**src/rtl/inst_fetch_responder_pkg.sv**
```systemverilog
// Shared widths, reset/enable polarities and line geometry helpers for the instruction
// fetch responder.
package inst_fetch_responder_pkg;

   localparam int unsigned INST_ADDR_W = 32;
   localparam int unsigned INST_DATA_W = 32;
   localparam logic        RST_ENABLE  = 1'b1;
   localparam logic        CHIP_ENABLE = 1'b1;

   // Word-offset field width for a line of line_words words.
   function automatic int unsigned off_width(input int unsigned line_words);
      return $clog2(line_words);
   endfunction

endpackage

```
**src/rtl/inst_fetch_responder_if.sv**
```systemverilog
// Fetch-side and memory-side signals of the instruction fetch responder.
// The slave modport is the responder's view; master is the IF stage / memory view.
interface inst_fetch_responder_if
   import inst_fetch_responder_pkg::*;
#(
   parameter int unsigned ADDR_W = INST_ADDR_W,
   parameter int unsigned DATA_W = INST_DATA_W
) ();

   logic              ce;
   logic [ADDR_W-1:0] pc;
   logic              inv;
   logic [DATA_W-1:0] inst;
   logic              inst_valid;
   logic              hold;
   logic              mem_req;
   logic [ADDR_W-1:0] mem_addr;
   logic              mem_ack;
   logic [DATA_W-1:0] mem_rdata;

   modport slave (
      input  ce, pc, inv, mem_ack, mem_rdata,
      output inst, inst_valid, hold, mem_req, mem_addr
   );

   modport master (
      output ce, pc, inv, mem_ack, mem_rdata,
      input  inst, inst_valid, hold, mem_req, mem_addr
   );

endinterface

```
**src/rtl/inst_line_buf.sv**
```systemverilog
// One-line instruction buffer: word array with a write port and combinational read port,
// plus the line valid flag and tag.
module inst_line_buf
   import inst_fetch_responder_pkg::*;
#(
   parameter int unsigned DATA_W     = INST_DATA_W,
   parameter int unsigned LINE_WORDS = 4,
   parameter int unsigned TAG_W      = 28
) (
   input  logic                          clk,
   input  logic                          rst,
   input  logic                          we,
   input  logic [$clog2(LINE_WORDS)-1:0] waddr,
   input  logic [DATA_W-1:0]             wdata,
   input  logic [$clog2(LINE_WORDS)-1:0] raddr,
   output logic [DATA_W-1:0]             rdata,
   input  logic                          tag_load,
   input  logic [TAG_W-1:0]              tag_in,
   input  logic                          valid_clr,
   input  logic                          valid_set,
   output logic                          valid,
   output logic [TAG_W-1:0]              tag
);

   logic [DATA_W-1:0] words_q [LINE_WORDS];
   logic              valid_q;
   logic [TAG_W-1:0]  tag_q;

   always_ff @(posedge clk) begin
      if (rst == RST_ENABLE) begin
         for (int i = 0; i < int'(LINE_WORDS); i++) words_q[i] <= '0;
      end else if (we) begin
         words_q[waddr] <= wdata;
      end
   end

   // Loading a new tag always invalidates the line until its refill completes.
   always_ff @(posedge clk) begin
      if (rst == RST_ENABLE) begin
         valid_q <= 1'b0;
         tag_q   <= '0;
      end else if (tag_load) begin
         valid_q <= 1'b0;
         tag_q   <= tag_in;
      end else if (valid_clr) begin
         valid_q <= 1'b0;
      end else if (valid_set) begin
         valid_q <= 1'b1;
      end
   end

   assign rdata = words_q[raddr];
   assign valid = valid_q;
   assign tag   = tag_q;

endmodule

```
**src/rtl/inst_fetch_responder.sv**
```systemverilog
// Serves IF-stage fetches from a one-line buffer; on a miss holds IF and refills the line
// word-by-word from a variable-latency memory over a req/ack handshake.
module inst_fetch_responder
   import inst_fetch_responder_pkg::*;
#(
   parameter int unsigned ADDR_W     = INST_ADDR_W,
   parameter int unsigned DATA_W     = INST_DATA_W,
   parameter int unsigned LINE_WORDS = 4
) (
   input logic                   clk,
   input logic                   rst,
   inst_fetch_responder_if.slave bus
);

   localparam int unsigned OFF_W = off_width(LINE_WORDS);
   localparam int unsigned TAG_W = ADDR_W - OFF_W - 2;

   typedef enum logic [0:0] {StIdle, StRefill} state_e;

   state_e           state_q, state_d;
   logic [OFF_W-1:0] cnt_q, cnt_d;
   logic             inv_pending_q, inv_pending_d;

   logic [TAG_W-1:0]  tag, buf_tag;
   logic [OFF_W-1:0]  off;
   logic              fetch, hit, buf_valid;
   logic              lb_we, tag_load, valid_clr, valid_set;
   logic [DATA_W-1:0] lb_rdata;
   logic              unused_pc;

   assign tag       = bus.pc[ADDR_W-1:OFF_W+2];
   assign off       = bus.pc[OFF_W+1:2];
   assign unused_pc = ^bus.pc[1:0];
   assign fetch     = (bus.ce == CHIP_ENABLE);
   assign hit       = (state_q == StIdle) && fetch && buf_valid && (tag == buf_tag);

   inst_line_buf #(
      .DATA_W    (DATA_W),
      .LINE_WORDS(LINE_WORDS),
      .TAG_W     (TAG_W)
   ) u_line_buf (
      .clk      (clk),
      .rst      (rst),
      .we       (lb_we),
      .waddr    (cnt_q),
      .wdata    (bus.mem_rdata),
      .raddr    (off),
      .rdata    (lb_rdata),
      .tag_load (tag_load),
      .tag_in   (tag),
      .valid_clr(valid_clr),
      .valid_set(valid_set),
      .valid    (buf_valid),
      .tag      (buf_tag)
   );

   always_ff @(posedge clk) begin
      if (rst == RST_ENABLE) begin
         state_q       <= StIdle;
         cnt_q         <= '0;
         inv_pending_q <= 1'b0;
      end else begin
         state_q       <= state_d;
         cnt_q         <= cnt_d;
         inv_pending_q <= inv_pending_d;
      end
   end

   always_comb begin
      state_d       = state_q;
      cnt_d         = cnt_q;
      inv_pending_d = inv_pending_q;
      lb_we         = 1'b0;
      tag_load      = 1'b0;
      valid_clr     = 1'b0;
      valid_set     = 1'b0;
      unique case (state_q)
         StIdle: begin
            if (fetch && !hit) begin
               state_d       = StRefill;
               tag_load      = 1'b1;
               cnt_d         = '0;
               inv_pending_d = 1'b0;
            end else if (bus.inv) begin
               valid_clr = 1'b1;
            end
         end
         StRefill: begin
            // An invalidate cannot abort the refill; it only denies the line its valid bit.
            if (bus.inv) inv_pending_d = 1'b1;
            if (bus.mem_ack) begin
               lb_we = 1'b1;
               cnt_d = cnt_q + 1'b1;
               if (cnt_q == OFF_W'(LINE_WORDS - 1)) begin
                  state_d   = StIdle;
                  valid_set = !(inv_pending_q || bus.inv);
               end
            end
         end
         default: ;
      endcase
   end

   always_comb begin
      bus.inst       = '0;
      bus.inst_valid = 1'b0;
      bus.hold       = 1'b0;
      bus.mem_req    = 1'b0;
      bus.mem_addr   = '0;
      unique case (state_q)
         StIdle: begin
            bus.inst_valid = hit;
            bus.hold       = fetch && !hit;
            if (hit) bus.inst = lb_rdata;
         end
         StRefill: begin
            bus.hold     = 1'b1;
            bus.mem_req  = 1'b1;
            bus.mem_addr = {buf_tag, cnt_q, 2'b00};
         end
         default: ;
      endcase
   end

endmodule

```
**src/flat_wrapper.sv**
```systemverilog
// flat-port wrapper written by rule: the top's interface ports become plain ports
module inst_fetch_responder_flat import inst_fetch_responder_pkg::*;
#(
   parameter int unsigned ADDR_W     = INST_ADDR_W,
   parameter int unsigned DATA_W     = INST_DATA_W,
   parameter int unsigned LINE_WORDS = 4
)
  (clk, rst, bus_ce, bus_pc, bus_inv, bus_mem_ack, bus_mem_rdata, bus_inst, bus_inst_valid, bus_hold, bus_mem_req, bus_mem_addr);
  inst_fetch_responder_if #(.ADDR_W(ADDR_W), .DATA_W(DATA_W)) bus_i ();
  input logic clk;
  input logic rst;
  input wire logic [$bits(bus_i.ce)-1:0] bus_ce;
  input wire logic [$bits(bus_i.pc)-1:0] bus_pc;
  input wire logic [$bits(bus_i.inv)-1:0] bus_inv;
  input wire logic [$bits(bus_i.mem_ack)-1:0] bus_mem_ack;
  input wire logic [$bits(bus_i.mem_rdata)-1:0] bus_mem_rdata;
  output wire logic [$bits(bus_i.inst)-1:0] bus_inst;
  output wire logic [$bits(bus_i.inst_valid)-1:0] bus_inst_valid;
  output wire logic [$bits(bus_i.hold)-1:0] bus_hold;
  output wire logic [$bits(bus_i.mem_req)-1:0] bus_mem_req;
  output wire logic [$bits(bus_i.mem_addr)-1:0] bus_mem_addr;
  assign bus_i.ce = bus_ce;
  assign bus_i.pc = bus_pc;
  assign bus_i.inv = bus_inv;
  assign bus_i.mem_ack = bus_mem_ack;
  assign bus_i.mem_rdata = bus_mem_rdata;
  assign bus_inst = bus_i.inst;
  assign bus_inst_valid = bus_i.inst_valid;
  assign bus_hold = bus_i.hold;
  assign bus_mem_req = bus_i.mem_req;
  assign bus_mem_addr = bus_i.mem_addr;
  inst_fetch_responder #(.ADDR_W(ADDR_W), .DATA_W(DATA_W), .LINE_WORDS(LINE_WORDS)) u_core (.clk(clk), .rst(rst), .bus(bus_i));
endmodule
```
**config.mk**
```make
export PLATFORM = asap7
export DESIGN_NAME = inst_fetch_responder_flat
export DESIGN_NICKNAME = d
export VERILOG_FILES = /design/src/rtl/inst_fetch_responder_pkg.sv /design/src/rtl/inst_fetch_responder_if.sv /design/src/rtl/inst_line_buf.sv /design/src/rtl/inst_fetch_responder.sv /design/src/flat_wrapper.sv
export SDC_FILE = /design/constraint.sdc
export NUM_CORES = 1
export LEC_CHECK = 0
export BUFFER_PORTS_ARGS = -buffer_cell BUFx4_ASAP7_75t_R
export CAP_MARGIN = 20
export CORE_MARGIN = 3
export CORE_UTILIZATION = 45
export CORNER = BC
export DETAILED_ROUTE_END_ITERATION = 6
export PLACE_DENSITY = 0.73
export SYNTH_ARGS = -nofsm -noshare
export SYNTH_HDL_FRONTEND = slang
export SYNTH_SLANG_ARGS = --single-unit
```
**constraint.sdc**
```tcl
# times in ps, capacitances in fF
create_clock -name clk -period 324 [get_ports clk]
set_input_delay 32.4 -clock clk [delete_from_list [all_inputs] [get_ports clk]]
set_output_delay 32.4 -clock clk [all_outputs]
set_load 0.5 [all_outputs]
```
# Yosys cells after proc, flatten, opt, wreduce, memory -nomap -nowiden
# Memories as Yosys holds them, arrays and structs flattened.
# Index checks and enable logic that the tools add are counted.
classes:
  add_sub_neg: 1
  n_eq_ne: 5
  muxes: 33
  n_bitwise: 1
  reduce_logical: 11
op_table:
  columns: ["operator", "count"]
  rows:
  - ["$mux 32", 4]
  - ["$reduce_or 32->1", 1]
  - ["$eq 28x28->1", 1]
  - ["$mux 1", 22]
  - ["$mux 2", 3]
  - ["$ne 2x2->1 const B", 3]
  - ["$pmux 1 s2", 3]
  - ["$logic_and 1x1->1", 4]
  - ["$pmux 2 s2", 1]
  - ["$reduce_and 2->1", 2]
  - ["$reduce_or 3->1", 1]
  - ["$add 2x1->2 const B", 1]
  - ["$eq 2x2->1 const B", 1]
  - ["$logic_not 1->1", 2]
  - ["$logic_or 1x1->1", 1]
  - ["$not 1->1", 1]
totals:
  reg_bits: 33
  ramBits: 128
  inputBits: 69
  out_inout_bits: 67
  word_cells: 57
  memories: 1
mem_list:
  columns: ["memory", "words", "word_bits", "read_ports", "rd_ports_with_merged_regs", "wr", "line_no", "text"]
  rows:
  - ["u_core.u_line_buf.words_q", 4, 32, 1, 0, 4, "inst_line_buf.sv:25", "logic [DATA_W-1:0] words_q [LINE_WORDS];"]

# Logic depth before layout (Yosys ltp)
# Gate-level depths: netlist of run 1.
logic_depth:
  depth_word: 9
  ltp_mapped: 9
  ltp_nobuf: 6

# Hierarchy
# A second synthesis of run 1 with hierarchy kept.
unflattened:
  hier_cells: 1170
  hier_area_um2: 137.212
modules_own_cells:
  columns: ["mod", "instances", "cells_per_inst", "area_each_um2", "seq_area_each_um2"]
  rows:
  - ["inst_line_buf", 1, 1024, 121.626, 45.781]
  - ["inst_fetch_responder", 1, 146, 15.586, 1.166]

# Least setup slack after synthesis of run 1
# No wires, ideal clock.
synth_timing:
  path_type: "register to output"
  start: "register u_core.u_line_buf.tag_q[19], in the netlist u_core.u_line_buf.tag[19]"
  end: "output port bus_inst[10]"
  arrival_ps: 203.9
  t_required_ps: 291.6
  setup_slack_ps: 87.7
  stages_incl_launch_ff: 9
  path_buffers: 3
  cell_sequence: "DFFHQNx1 OA22x2 AND5x1 AND4x1 AND4x1 BUFx6f BUFx6f BUFx3 OA21x2"
synth_via:
  elab_chain_len: 4
synth_lines:
  columns: ["item", "line_no", "text"]
  rows:
  - ["from (decl)", "inst_line_buf.sv:27", "logic [TAG_W-1:0] tag_q;"]
  - ["from (signal assigned)", "inst_line_buf.sv:44", "tag_q <= tag_in;"]
  - ["$eq 28x28->1", "inst_fetch_responder.sv:35", "assign hit = (state_q == StIdle) && fetch && buf_valid && (tag == buf_tag);"]
  - ["$logic_and 1x1->1", "inst_fetch_responder.sv:35", null]
  - ["$mux 32", "inst_fetch_responder.sv:114", "if (hit) bus.inst = lb_rdata;"]
  - ["$mux 32", "inst_fetch_responder.sv:110", "unique case (state_q)"]
  - ["to (decl)", "flat_wrapper.sv:17", "output wire logic [$bits(bus_i.inst)-1:0] bus_inst;"]
# No other way between the ends.

# Final worst setup path of run 1
layout_timing:
  start: "register u_core.u_line_buf.tag_q[8], in the netlist u_core.u_line_buf.tag[8]"
  end: "output port bus_inst[13]"
# Same word-level chain as after synthesis.

==> impl_metrics.ini, run 1 <==
[setup_path]
startpoint = u_core.u_line_buf.tag[8]$_SDFFE_PP0P_
path_buf_inv = 2
r2r-end = u_core.u_line_buf.tag[15]$_SDFFE_PP0P_
start_kind = flop
critical_path.max_fanout = 26
cp.depth = 7
slowest_stage = DFFHQNx1
critical_path.top_delay_family = simple AND/OR/NAND/NOR gates
cp_cell_sequence = XOR2x1 > AND4x1 > AND5x1 > AND4x2 > BUFx12f > OA21x2 > BUFx4
cp.required_ps = 292
cp.arrival_ps = 288
reg2reg_slack_ps = 57
critPathKind = reg -> out
endpoint_kind = output port
worstRegToRegCells = 7
critPathMaxStageDelay_ps = 46
crit_path_end = bus_inst[13]
r2r-start = u_core.u_line_buf.tag[8]$_SDFFE_PP0P_

[power_and_ir_drop]
peakVddDrop_v = 0.00436
p_sw_uw = 437
power.density_nw_per_um2 = 12500
p_sw_share_pct = 24.7
p_int_mw = 1.33
seqPwrFrac_pct = 45.3
leakagePower_nw = 98.1
clockPowerShare_pct = 42.0
p_comb_share_pct = 12.7

[timing]
rsz0062_at_grt = true
finClkSkew_ps = 6.32
clock.fmax_mhz = 3120
period_minus_slack_ps = 320
finalWorstSetupSlack_ps = 3.52
hold_viol = 0
final_max_slew_viol_count = 0
timing.hold.ws_ps = 1.53
setup_viol = 0
period_share_pct = 98.9
relSlewSlack_pct = 62.6
setup_tns_ps = 0
tightest_slew_ps = 120

[logic_synthesis]
syn_area_sq_um = 118
synth_cell_type_count = 29
avgSynthCellArea_sq_um = 0.125
ys_seq_area_share_pct = 39.7
ys_warn_count = 1
synth_cells = 944
synth-seq-cells = 161

[clocking]
clockBufferDepth = 2
cts_made_buffers = 17
clock_sinks = 161
cts_root_buf = BUFx4
clk_latency_ps = 64
cts_tree = done
htreeDepth = 4
cts.clk_slew.worst_paths_ps = 13

[global_routing]
grt_max_degree = 63
grt_pass1_vias = 7651
grt_pass1_wl_um = 4120
grtUsageTotal_pct = 6.54
grt_overflow = 0

[placement]
gp_congestion = 0.510
place_hpwl_um = 1820
pre_cts_ws_ps = 39.5
portBuffers = 131

[worst_hold_path]
hold_path_class = in -> reg

[drt]
route.m3.wl_um = 1210
wl_per_cell_um = 2.20
route.detailed.drc = 0
dr_wl_m4_um = 327
ant_nets = 0
drtIter0Drc = 203
first_pass_iters = 4
vias = 8640
routed_wl_um = 2710
viasPerCell = 7.02
m2Wirelength_um = 1040

[final_layout]
fin_nets = 1168
diodes = 0
fillers = 1344
multi_input_area_sq_um = 58.8
drive_above_1_share_pct = 44.4
regArea_sq_um = 46.9
area_growth_pct = 20.1

[floorplanning]
start_util_pct = 45.9
pin_count = 136
die-area_sq_um = 493
design.core.area_sq_um = 257
die_height_um = 22.2
rows = 59
die_w_um = 22.2

[status]
outcome = complete, no violations

[flow_run]
drv_cap = 0
## logic make-up (layout without fill, tap and decap cells)
family                 Yosys count  count (layout)  share of synthesized area (%)
flip-flops                     161             161                           39.7
other                            1               2                         0.0370
AND/OR/NAND/NOR                217             217                           16.3
XOR/XNOR                        17              17                           2.43
buffers and inverters          216             383                           10.5
AO/OA/AOI/OAI                  332             332                           31.0
## routing by layer
layer,vias to the layer above,track usage [%]
M3,424,12.2
M6,0,0
M2,4627,14.2
M7,-,0
M1,3478,-
M4,109,3.40
M5,2,2.24
## tightest hold or removal path, stage by stage
cell    delay, ps
BUFx2          11
BUFx4          19
AO21x1         15
## stage by stage
step / power [mW] / instances / area, sq um / utilization [%]
after floorplan: 0.970 / 945 / 118 / -
after global routing: 1.81 / 1230 / 142 / 55.2
after global placement: 1.03 / 1131 / 131 / 50.9
after detailed placement: 1.03 / 1131 / 131 / 50.9
final: 1.77 / 1230 / 142 / 55.2
after CTS: 1.77 / 1206 / 140 / 54.3
## power by group through the flow
stage | logic, mW | clock network [mW] | registers, mW
6_report | 0.225 | 0.743 | 0.802
5_1_grt | 0.236 | 0.772 | 0.802
4_1_cts | 0.217 | 0.750 | 0.803
3_5_place_dp | 0.205 | 0 | 0.826
3_3_place_gp | 0.204 | 0 | 0.826
2_1_floorplan | 0.147 | 0 | 0.824
## worst min path at each step
| stage | depth (start not counted) | slack (ps) | to | from |
|---|---|---|---|---|
| 6_report | 3 | 2 | u_core.u_line_buf.words_q[0][2]$_SDFFCE_PN0P_ | bus_mem_rdata[2] |
| 5_1_grt | 3 | 0.02 | u_core.u_line_buf.words_q[1][29]$_SDFFCE_PN0P_ | bus_mem_rdata[29] |
| 2_1_floorplan | 1 | 36 | u_core.u_line_buf.words_q[0][0]$_SDFFCE_PN0P_ | bus_mem_rdata[0] |
| 3_5_place_dp | 2 | 46 | u_core.u_line_buf.words_q[1][29]$_SDFFCE_PN0P_ | u_core.u_line_buf.words_q[1][29]$_SDFFCE_PN0P_ |
| 3_3_place_gp | 2 | 46 | u_core.u_line_buf.words_q[1][13]$_SDFFCE_PN0P_ | u_core.u_line_buf.words_q[1][13]$_SDFFCE_PN0P_ |
| 4_1_cts | 3 | 0.006 | u_core.u_line_buf.words_q[0][15]$_SDFFCE_PN0P_ | bus_mem_rdata[15] |
## Yosys cell counts, drive strengths merged
| cell type | number | area share, % |
|---|---|---|
| DFFHQN | 161 | 40 |
| INV | 132 | 4.9 |
| OA211 | 126 | 12 |
| NAND2 | 103 | 7.6 |
| OA21 | 97 | 8.4 |
| BUF | 84 | 5.6 |
| OAI21 | 66 | 6.5 |
| OR3 | 65 | 4.8 |
| AO21 | 34 | 2.5 |
| NOR2 | 31 | 2.3 |
| XOR2 | 17 | 2.4 |
| AND4 | 8 | 0.69 |
| AOI21 | 3 | 0.30 |
| OR2 | 3 | 0.22 |
| AND2 | 2 | 0.15 |
| AND5 | 2 | 0.20 |
| OA22 | 2 | 0.25 |
| OR4 | 2 | 0.17 |
| AND3 | 1 | 0.074 |
| AOI211 | 1 | 0.15 |
| AOI221 | 1 | 0.17 |
| AOI22 | 1 | 0.12 |
| OAI22 | 1 | 0.12 |
| TIELO | 1 | 0.037 |
## flip-flops by register name (all words and copies together), names as in the netlist
| signal | count |
|---|---|
| u_core.state_q | 1 |
| u_core.u_line_buf.valid | 1 |
| u_core.u_line_buf.tag | 28 |
| u_core.u_line_buf.words_q | 128 |
| u_core.inv_pending_q | 1 |
| u_core.cnt_q | 2 |
## cells in the final DEF (no fill, tap or decap), drive strengths merged, types with 3 or more instances in the layout
cell | netlist | final
BUF | 84 | 242
AO21 | 34 | 34
INV | 132 | 141
AND4 | 8 | 8
OR2 | 3 | 3
DFFHQN | 161 | 161
NAND2 | 103 | 103
OAI21 | 66 | 66
OR3 | 65 | 65
NOR2 | 31 | 31
AOI21 | 3 | 3
OA211 | 126 | 126
XOR2 | 17 | 17
OA21 | 97 | 97
## cell type report
cell class	instances	share of cell area [%]
clock buffers	23	3.37
clock inverters	9	0.555
inverters	132	4.08
multi-input cells	566	41.4
flip-flops and latches	161	33.1
well taps	118	2.42
tie cells	2	0.0617
repair buffers	219	15.0
## repair_timing
action	4_1_cts	5_1_grt
setup buffers	0	7
setup endpoints to repair	32	30
pin swaps	0	2
gates resized for setup	6	13
hold buffers	43	17
hold endpoints to repair	130	31
(Power assumes the default switching activity.)
==> inputs of run 2 (changes only) <==
- CTS_CLUSTER_DIAMETER: unset -> 10
- PLACE_DENSITY: 0.73 -> 0.72
- SYNTH_HIERARCHICAL: unset -> 1
- SYNTH_MINIMUM_KEEP_SIZE: unset -> 0
==> impl_metrics.ini, run 2 <==
[power_and_ir_drop]
power.density_nw_per_um2 = 12600
leakagePower_nw = 107
peakVddDrop_v = 0.00428

[clocking]
cts_root_buf = BUFx4
htreeDepth = 4
clock_sinks = 161
clockBufferDepth = 2
cts_made_buffers = 17
cts_tree = done
cts.clk_slew.worst_paths_ps = 14
clk_latency_ps = 64

[timing]
finClkSkew_ps = 4.59
tightest_slew_ps = 193
timing.hold.ws_ps = 1.21
period_minus_slack_ps = 314
clock.fmax_mhz = 3180
period_share_pct = 96.9
hold_viol = 0
setup_viol = 0
final_max_slew_viol_count = 0
setup_tns_ps = 0
rsz0062_at_grt = true
relSlewSlack_pct = 39.7

[logic_synthesis]
ys_warn_count = 34
syn_area_sq_um = 137
synth_flop_cell = DFFHQNx1
synth_top_area_share_pct = 34.2
synth-seq-cells = 161
avgSynthCellArea_sq_um = 0.117
synthArstFlopShare_pct = 0
synth_most_common_cell = INVx1
ys_seq_area_share_pct = 34.2
synth_cells = 1170
synth_cell_type_count = 35
ys_top_cells_by_area = DFFHQNx1, NAND2x1, OAI21x1
yosys.area.top_type = DFFHQNx1
yosys-top-cells-count = INVx1, DFFHQNx1, NAND2x1

[final_layout]
drive_above_1_share_pct = 37.2
fin_nets = 1333
area_growth_pct = 14.6
largest_reg_flops = 128
final_common_cell = INVx1
diodes = 0
stdcell_area_sq_um = 157
final_util_pct = 53.2
layout_common_cells = INVx1, DFFHQNx1, BUFx4
regMostFlops = u_core/u_line_buf/words_q

[floorplanning]
die_w_um = 23.5
design.core.area_sq_um = 296
die_height_um = 23.5
start_util_pct = 46.4
rows = 63
die-area_sq_um = 550
pin_count = 136

[setup_path]
critPathKind = reg -> out
worstRegToRegCells = 6
critical_path.max_fanout = 23
cp.required_ps = 292
endpoint_kind = output port
cp.arrival_ps = 282
start_kind = flop

[drt]
vias = 10100
routed_wl_um = 3270
ant_nets = 0
first_pass_iters = 3
wl_per_cell_um = 2.33
route.detailed.drc = 0
drtIter0Drc = 217
viasPerCell = 7.20

[flow_run]
drv_cap = 0

[placement]
place_hpwl_um = 2130
gp_congestion = 0.527
portBuffers = 131
place_area_sq_um = 147

[global_routing]
grt_max_degree = 111
grt_overflow = 0
grt_pass1_vias = 9257
grt_pass1_wl_um = 4960
grtUsageTotal_pct = 6.92

[worst_hold_path]
hold_depth = 2
hold_path_class = in -> reg

[status]
outcome = complete, no violations
==> run 2: changes by cell type in the layout (fill, tap and decap cells not counted), sizes merged, moves of 8 or more <==
cell | previous run | this run
OA21 | 97 | 2
AO21 | 34 | 98
OR2 | 3 | 66
OA211 | 126 | 64
AND2 | 2 | 60
NOR2 | 31 | 69
OR4 | 2 | 38
OR5 | 0 | 34
INV | 141 | 174
BUF | 242 | 211
AND5 | 2 | 32
AND4 | 8 | 0
==> run 2: kinds of logic (layout without fill, tap and decap cells) <==
logic type / count (synthesis) / count (layout) / share of synthesized area, %
flip-flops: 161 / 161 / 34.2
buffers and inverters: 282 / 388 / 12.7
AND/OR/NAND/NOR: 468 / 468 / 32.0
other: 1 / 2 / 0.0319
AO/OA/AOI/OAI: 235 / 235 / 18.4
XOR/XNOR: 23 / 23 / 2.70
==> run 2: path summary, 6_finish.rpt <==
kind,from,slack [ps],end
worst min-delay path,rst,1,u_core/state_q$_SDFF_PP0_
worst max-delay path,u_core/state_q$_SDFF_PP0_,10,bus_hold
worst max register to register,u_core/state_q$_SDFF_PP0_,47,u_core/u_line_buf/words_q[1][8]$_SDFFCE_PN0P_
worst min register to register,u_core/u_line_buf/words_q[3][19]$_DFFE_PP_,44,u_core/u_line_buf/words_q[3][19]$_DFFE_PP_
==> run 2: timing repair <==
item | in CTS | in global routing
endpoints found under the hold margin | 61 | 1
cloned | 0 | 0
hold buffers | 32 | 1
setup endpoints to repair | 7 | 17
pin swaps | 0 | 1
setup buffers | 0 | 1
gates resized for setup | 4 | 3
==> run 2: layout make-up <==
class / count / area (sq um)
inverter: 171 / 7.61
tap: 126 / 3.67
multi-input combinational: 726 / 72.9
timing repair buffer: 185 / 18.1
tie: 2 / 0.0875
clock inverter: 6 / 1.25
fill: 1531 / 139
sequential: 161 / 47.0
clock buffer: 26 / 6.62
==> run 2: worst max-delay path, stage by stage (launching register included) <==
cell and delay, ps:
DFFHQNx2 55, NAND2x1 29, AO211x2 26, OR4x1 14, NOR3x1 17, BUFx6f 23, OR2x6 23, NAND2x1 7
BUFx4 19
==> run 2: layer usage <==
layer	global-route usage, %	vias to the layer above	wire, um
M1	-	4075	-
M2	15.4	5370	1280
M3	13.2	569	1500
M4	3.06	92	365
M5	2.10	0	123
M6	0	0	0
M7	0	-	0
==> run 2: through the flow <==
| stage | std cells | worst slack, ps | power (mW) |
|---|---|---|---|
| CTS | 1401 | 2.84 | 1.98 |
| global route | 1403 | -0.293 | 2.02 |
| detailed placement | 1337 | 29.6 | 1.06 |
| finish | 1403 | 9.91 | 1.98 |
| floorplan | 1171 | 49.9 | 1.01 |
| global placement | 1337 | 31.9 | 1.05 |
==> run 2: power by group <==
group / internal (mW) / switching [mW]
combinational: 0.121 / 0.135
sequential: 0.776 / 0.00968
clock: 0.604 / 0.329
==> inputs of run 3 (changes only) <==
- CORE_MARGIN: 3 -> 2
==> impl_metrics.ini, run 3 (synthesized netlist as in run 2, its figures left out) <==
[clocking]
clk_latency_ps = 65
clock_sinks = 161
cts_tree = done
clockBufferDepth = 2
htreeDepth = 4
cts_made_buffers = 17
cts_root_buf = BUFx4
cts.clk_slew.worst_paths_ps = 14

[power_and_ir_drop]
p_int_mw = 1.33
peakVddDrop_v = 0.00410
p_total_mw = 1.79
leakagePower_nw = 107
p_comb_share_pct = 14.5
p_sw_share_pct = 25.8
seqPwrFrac_pct = 43.9
clockPowerShare_pct = 41.6
power.density_nw_per_um2 = 11400
p_sw_uw = 462

[worst_hold_path]
hold_path_class = in -> reg
hold_depth = 3
min-delay-start = bus_ce

[setup_path]
cp.required_ps = 292
critical_path.top_delay_family = simple AND/OR/NAND/NOR gates
critPathKind = reg -> out
critPathMaxStageDelay_ps = 42
r2r-start = u_core/u_line_buf/tag[18]$_SDFFE_PP0P_
start_kind = flop
path_buf_inv = 3
worstRegToRegCells = 11
cp.arrival_ps = 285
slowest_stage = OR5x1
cp.depth = 8
cp_cell_sequence = INVx2 > XOR2x1 > OR4x1 > OR5x1 > NOR3x2 > BUFx3 > AND2x2 > BUFx4
startpoint = u_core/u_line_buf/tag[3]$_SDFFE_PP0P_
endpoint_kind = output port
critical_path.max_fanout = 7

[timing]
relSlewSlack_pct = 14.9
hold_viol = 0
finalWorstSetupSlack_ps = 6.65
setup_tns_ps = 0
period_minus_slack_ps = 317
tightest_slew_ps = 272
setup_viol = 0
final_max_slew_viol_count = 0
clock.fmax_mhz = 3150
finClkSkew_ps = 5.33
rsz0062_at_grt = true
period_share_pct = 97.9
timing.hold.ws_ps = 3.29

[drt]
first_pass_iters = 4
vias = 10300
drtIter0Drc = 326
routed_wl_um = 3160
route.detailed.drc = 0
viasPerCell = 7.25
ant_nets = 0
wl_per_cell_um = 2.23

[floorplanning]
die_w_um = 21.5
rows = 64
pin_count = 136
die_height_um = 21.5
design.core.area_sq_um = 300
start_util_pct = 45.7
die-area_sq_um = 461

[final_layout]
final_common_cell = INVx1
fin_cells = 1421
area_growth_pct = 14.2
regMostFlops = u_core/u_line_buf/words_q
diodes = 0
drive_above_1_share_pct = 38.2
largest_reg_flops = 128
layout_common_cells = INVx1, DFFHQNx1, BUFx4
fin_nets = 1349

[global_routing]
grt_max_degree = 121
gr-usage-m2_pct = 18.1
grt_overflow = 0
grt_pass1_vias = 9246
grt_pass1_wl_um = 4810
grt.busiest_layer = M2
grtUsageTotal_pct = 8.03
use_m3_pct = 15.6
use_m4_pct = 3.34

[status]
outcome = complete, no violations

[placement]
place_hpwl_um = 1940
placed_cells = 1342
gp_congestion = 0.557
pre_cts_ws_ps = 33.7
portBuffers = 131

[flow_run]
drv_cap = 0
-- run 3: cell count changes in the layout (fill, tap and decap cells not counted), moves of 2 or more --
cell / previous run / this run
AND2x2: 60 / 57
BUFx2: 34 / 37
INVx1: 165 / 163
AND2x4: 0 / 3
BUFx3: 12 / 24
CKINVDCx5p33: 3 / 0
INVx3: 4 / 8
BUFx24: 7 / 2
BUFx4f: 1 / 3
INVx2: 3 / 5
-- run 3: final timing paths --
check | slack [ps] | endpoint
worst min-delay path | 3 | u_core/inv_pending_q$_SDFFE_PP0P_
worst min register to register | 44 | u_core/u_line_buf/words_q[3][26]$_DFFE_PP_
worst max-delay path | 7 | bus_inst[30]
worst max register to register | 29 | u_core/u_line_buf/tag[23]$_SDFFE_PP0P_
-- run 3: power by group through the flow --
stage / registers [mW] / clock network (mW) / logic, mW
2_1_floorplan: 0.808 / 0 / 0.197
3_3_place_gp: 0.810 / 0 / 0.245
3_5_place_dp: 0.810 / 0 / 0.246
4_1_cts: 0.786 / 0.744 / 0.255
5_1_grt: 0.786 / 0.770 / 0.271
6_report: 0.786 / 0.744 / 0.260
-- run 3: what timing repair did --
item | 4_1_cts | 5_1_grt
setup endpoints to repair | 28 | 29
setup buffers | 0 | 9
hold buffers | 29 | 6
gates resized for setup | 4 | 14
hold endpoints to repair | 41 | 9
cloned | 0 | 3
pin swaps | 1 | 7
-- run 3: area by class of cell --
class,count,area [sq um]
flip-flops and latches,161,47.0
tie cells,2,0.0875
clock inverters,9,0.802
inverters,171,7.64
multi-input cells,727,73.3
repair buffers,200,19.5
clock buffers,23,4.74
fillers,1545,144
well taps,128,3.73
-- run 3: worst min-delay path, delay by kind of cell --
kind | cells | cell delay (ps)
AND/OR/NAND/NOR | 1 | 9
buffers and inverters | 1 | 16
AO/OA/AOI/OAI | 1 | 23
-- run 3: metal layers --
metal  vias up  wire [um]
M7           -          0
M2        5447       1240
M4          89        346
M1        4107          -
M3         657       1480
M6           0          0
M5           0        100
-- run 3: stage by stage --
step / cell area [sq um] / utilization, %
floorplan: 137 / -
global placement: 147 / 48.9
detailed placement: 147 / 48.9
CTS: 155 / 51.5
global route: 157 / 52.2
finish: 157 / 52.2
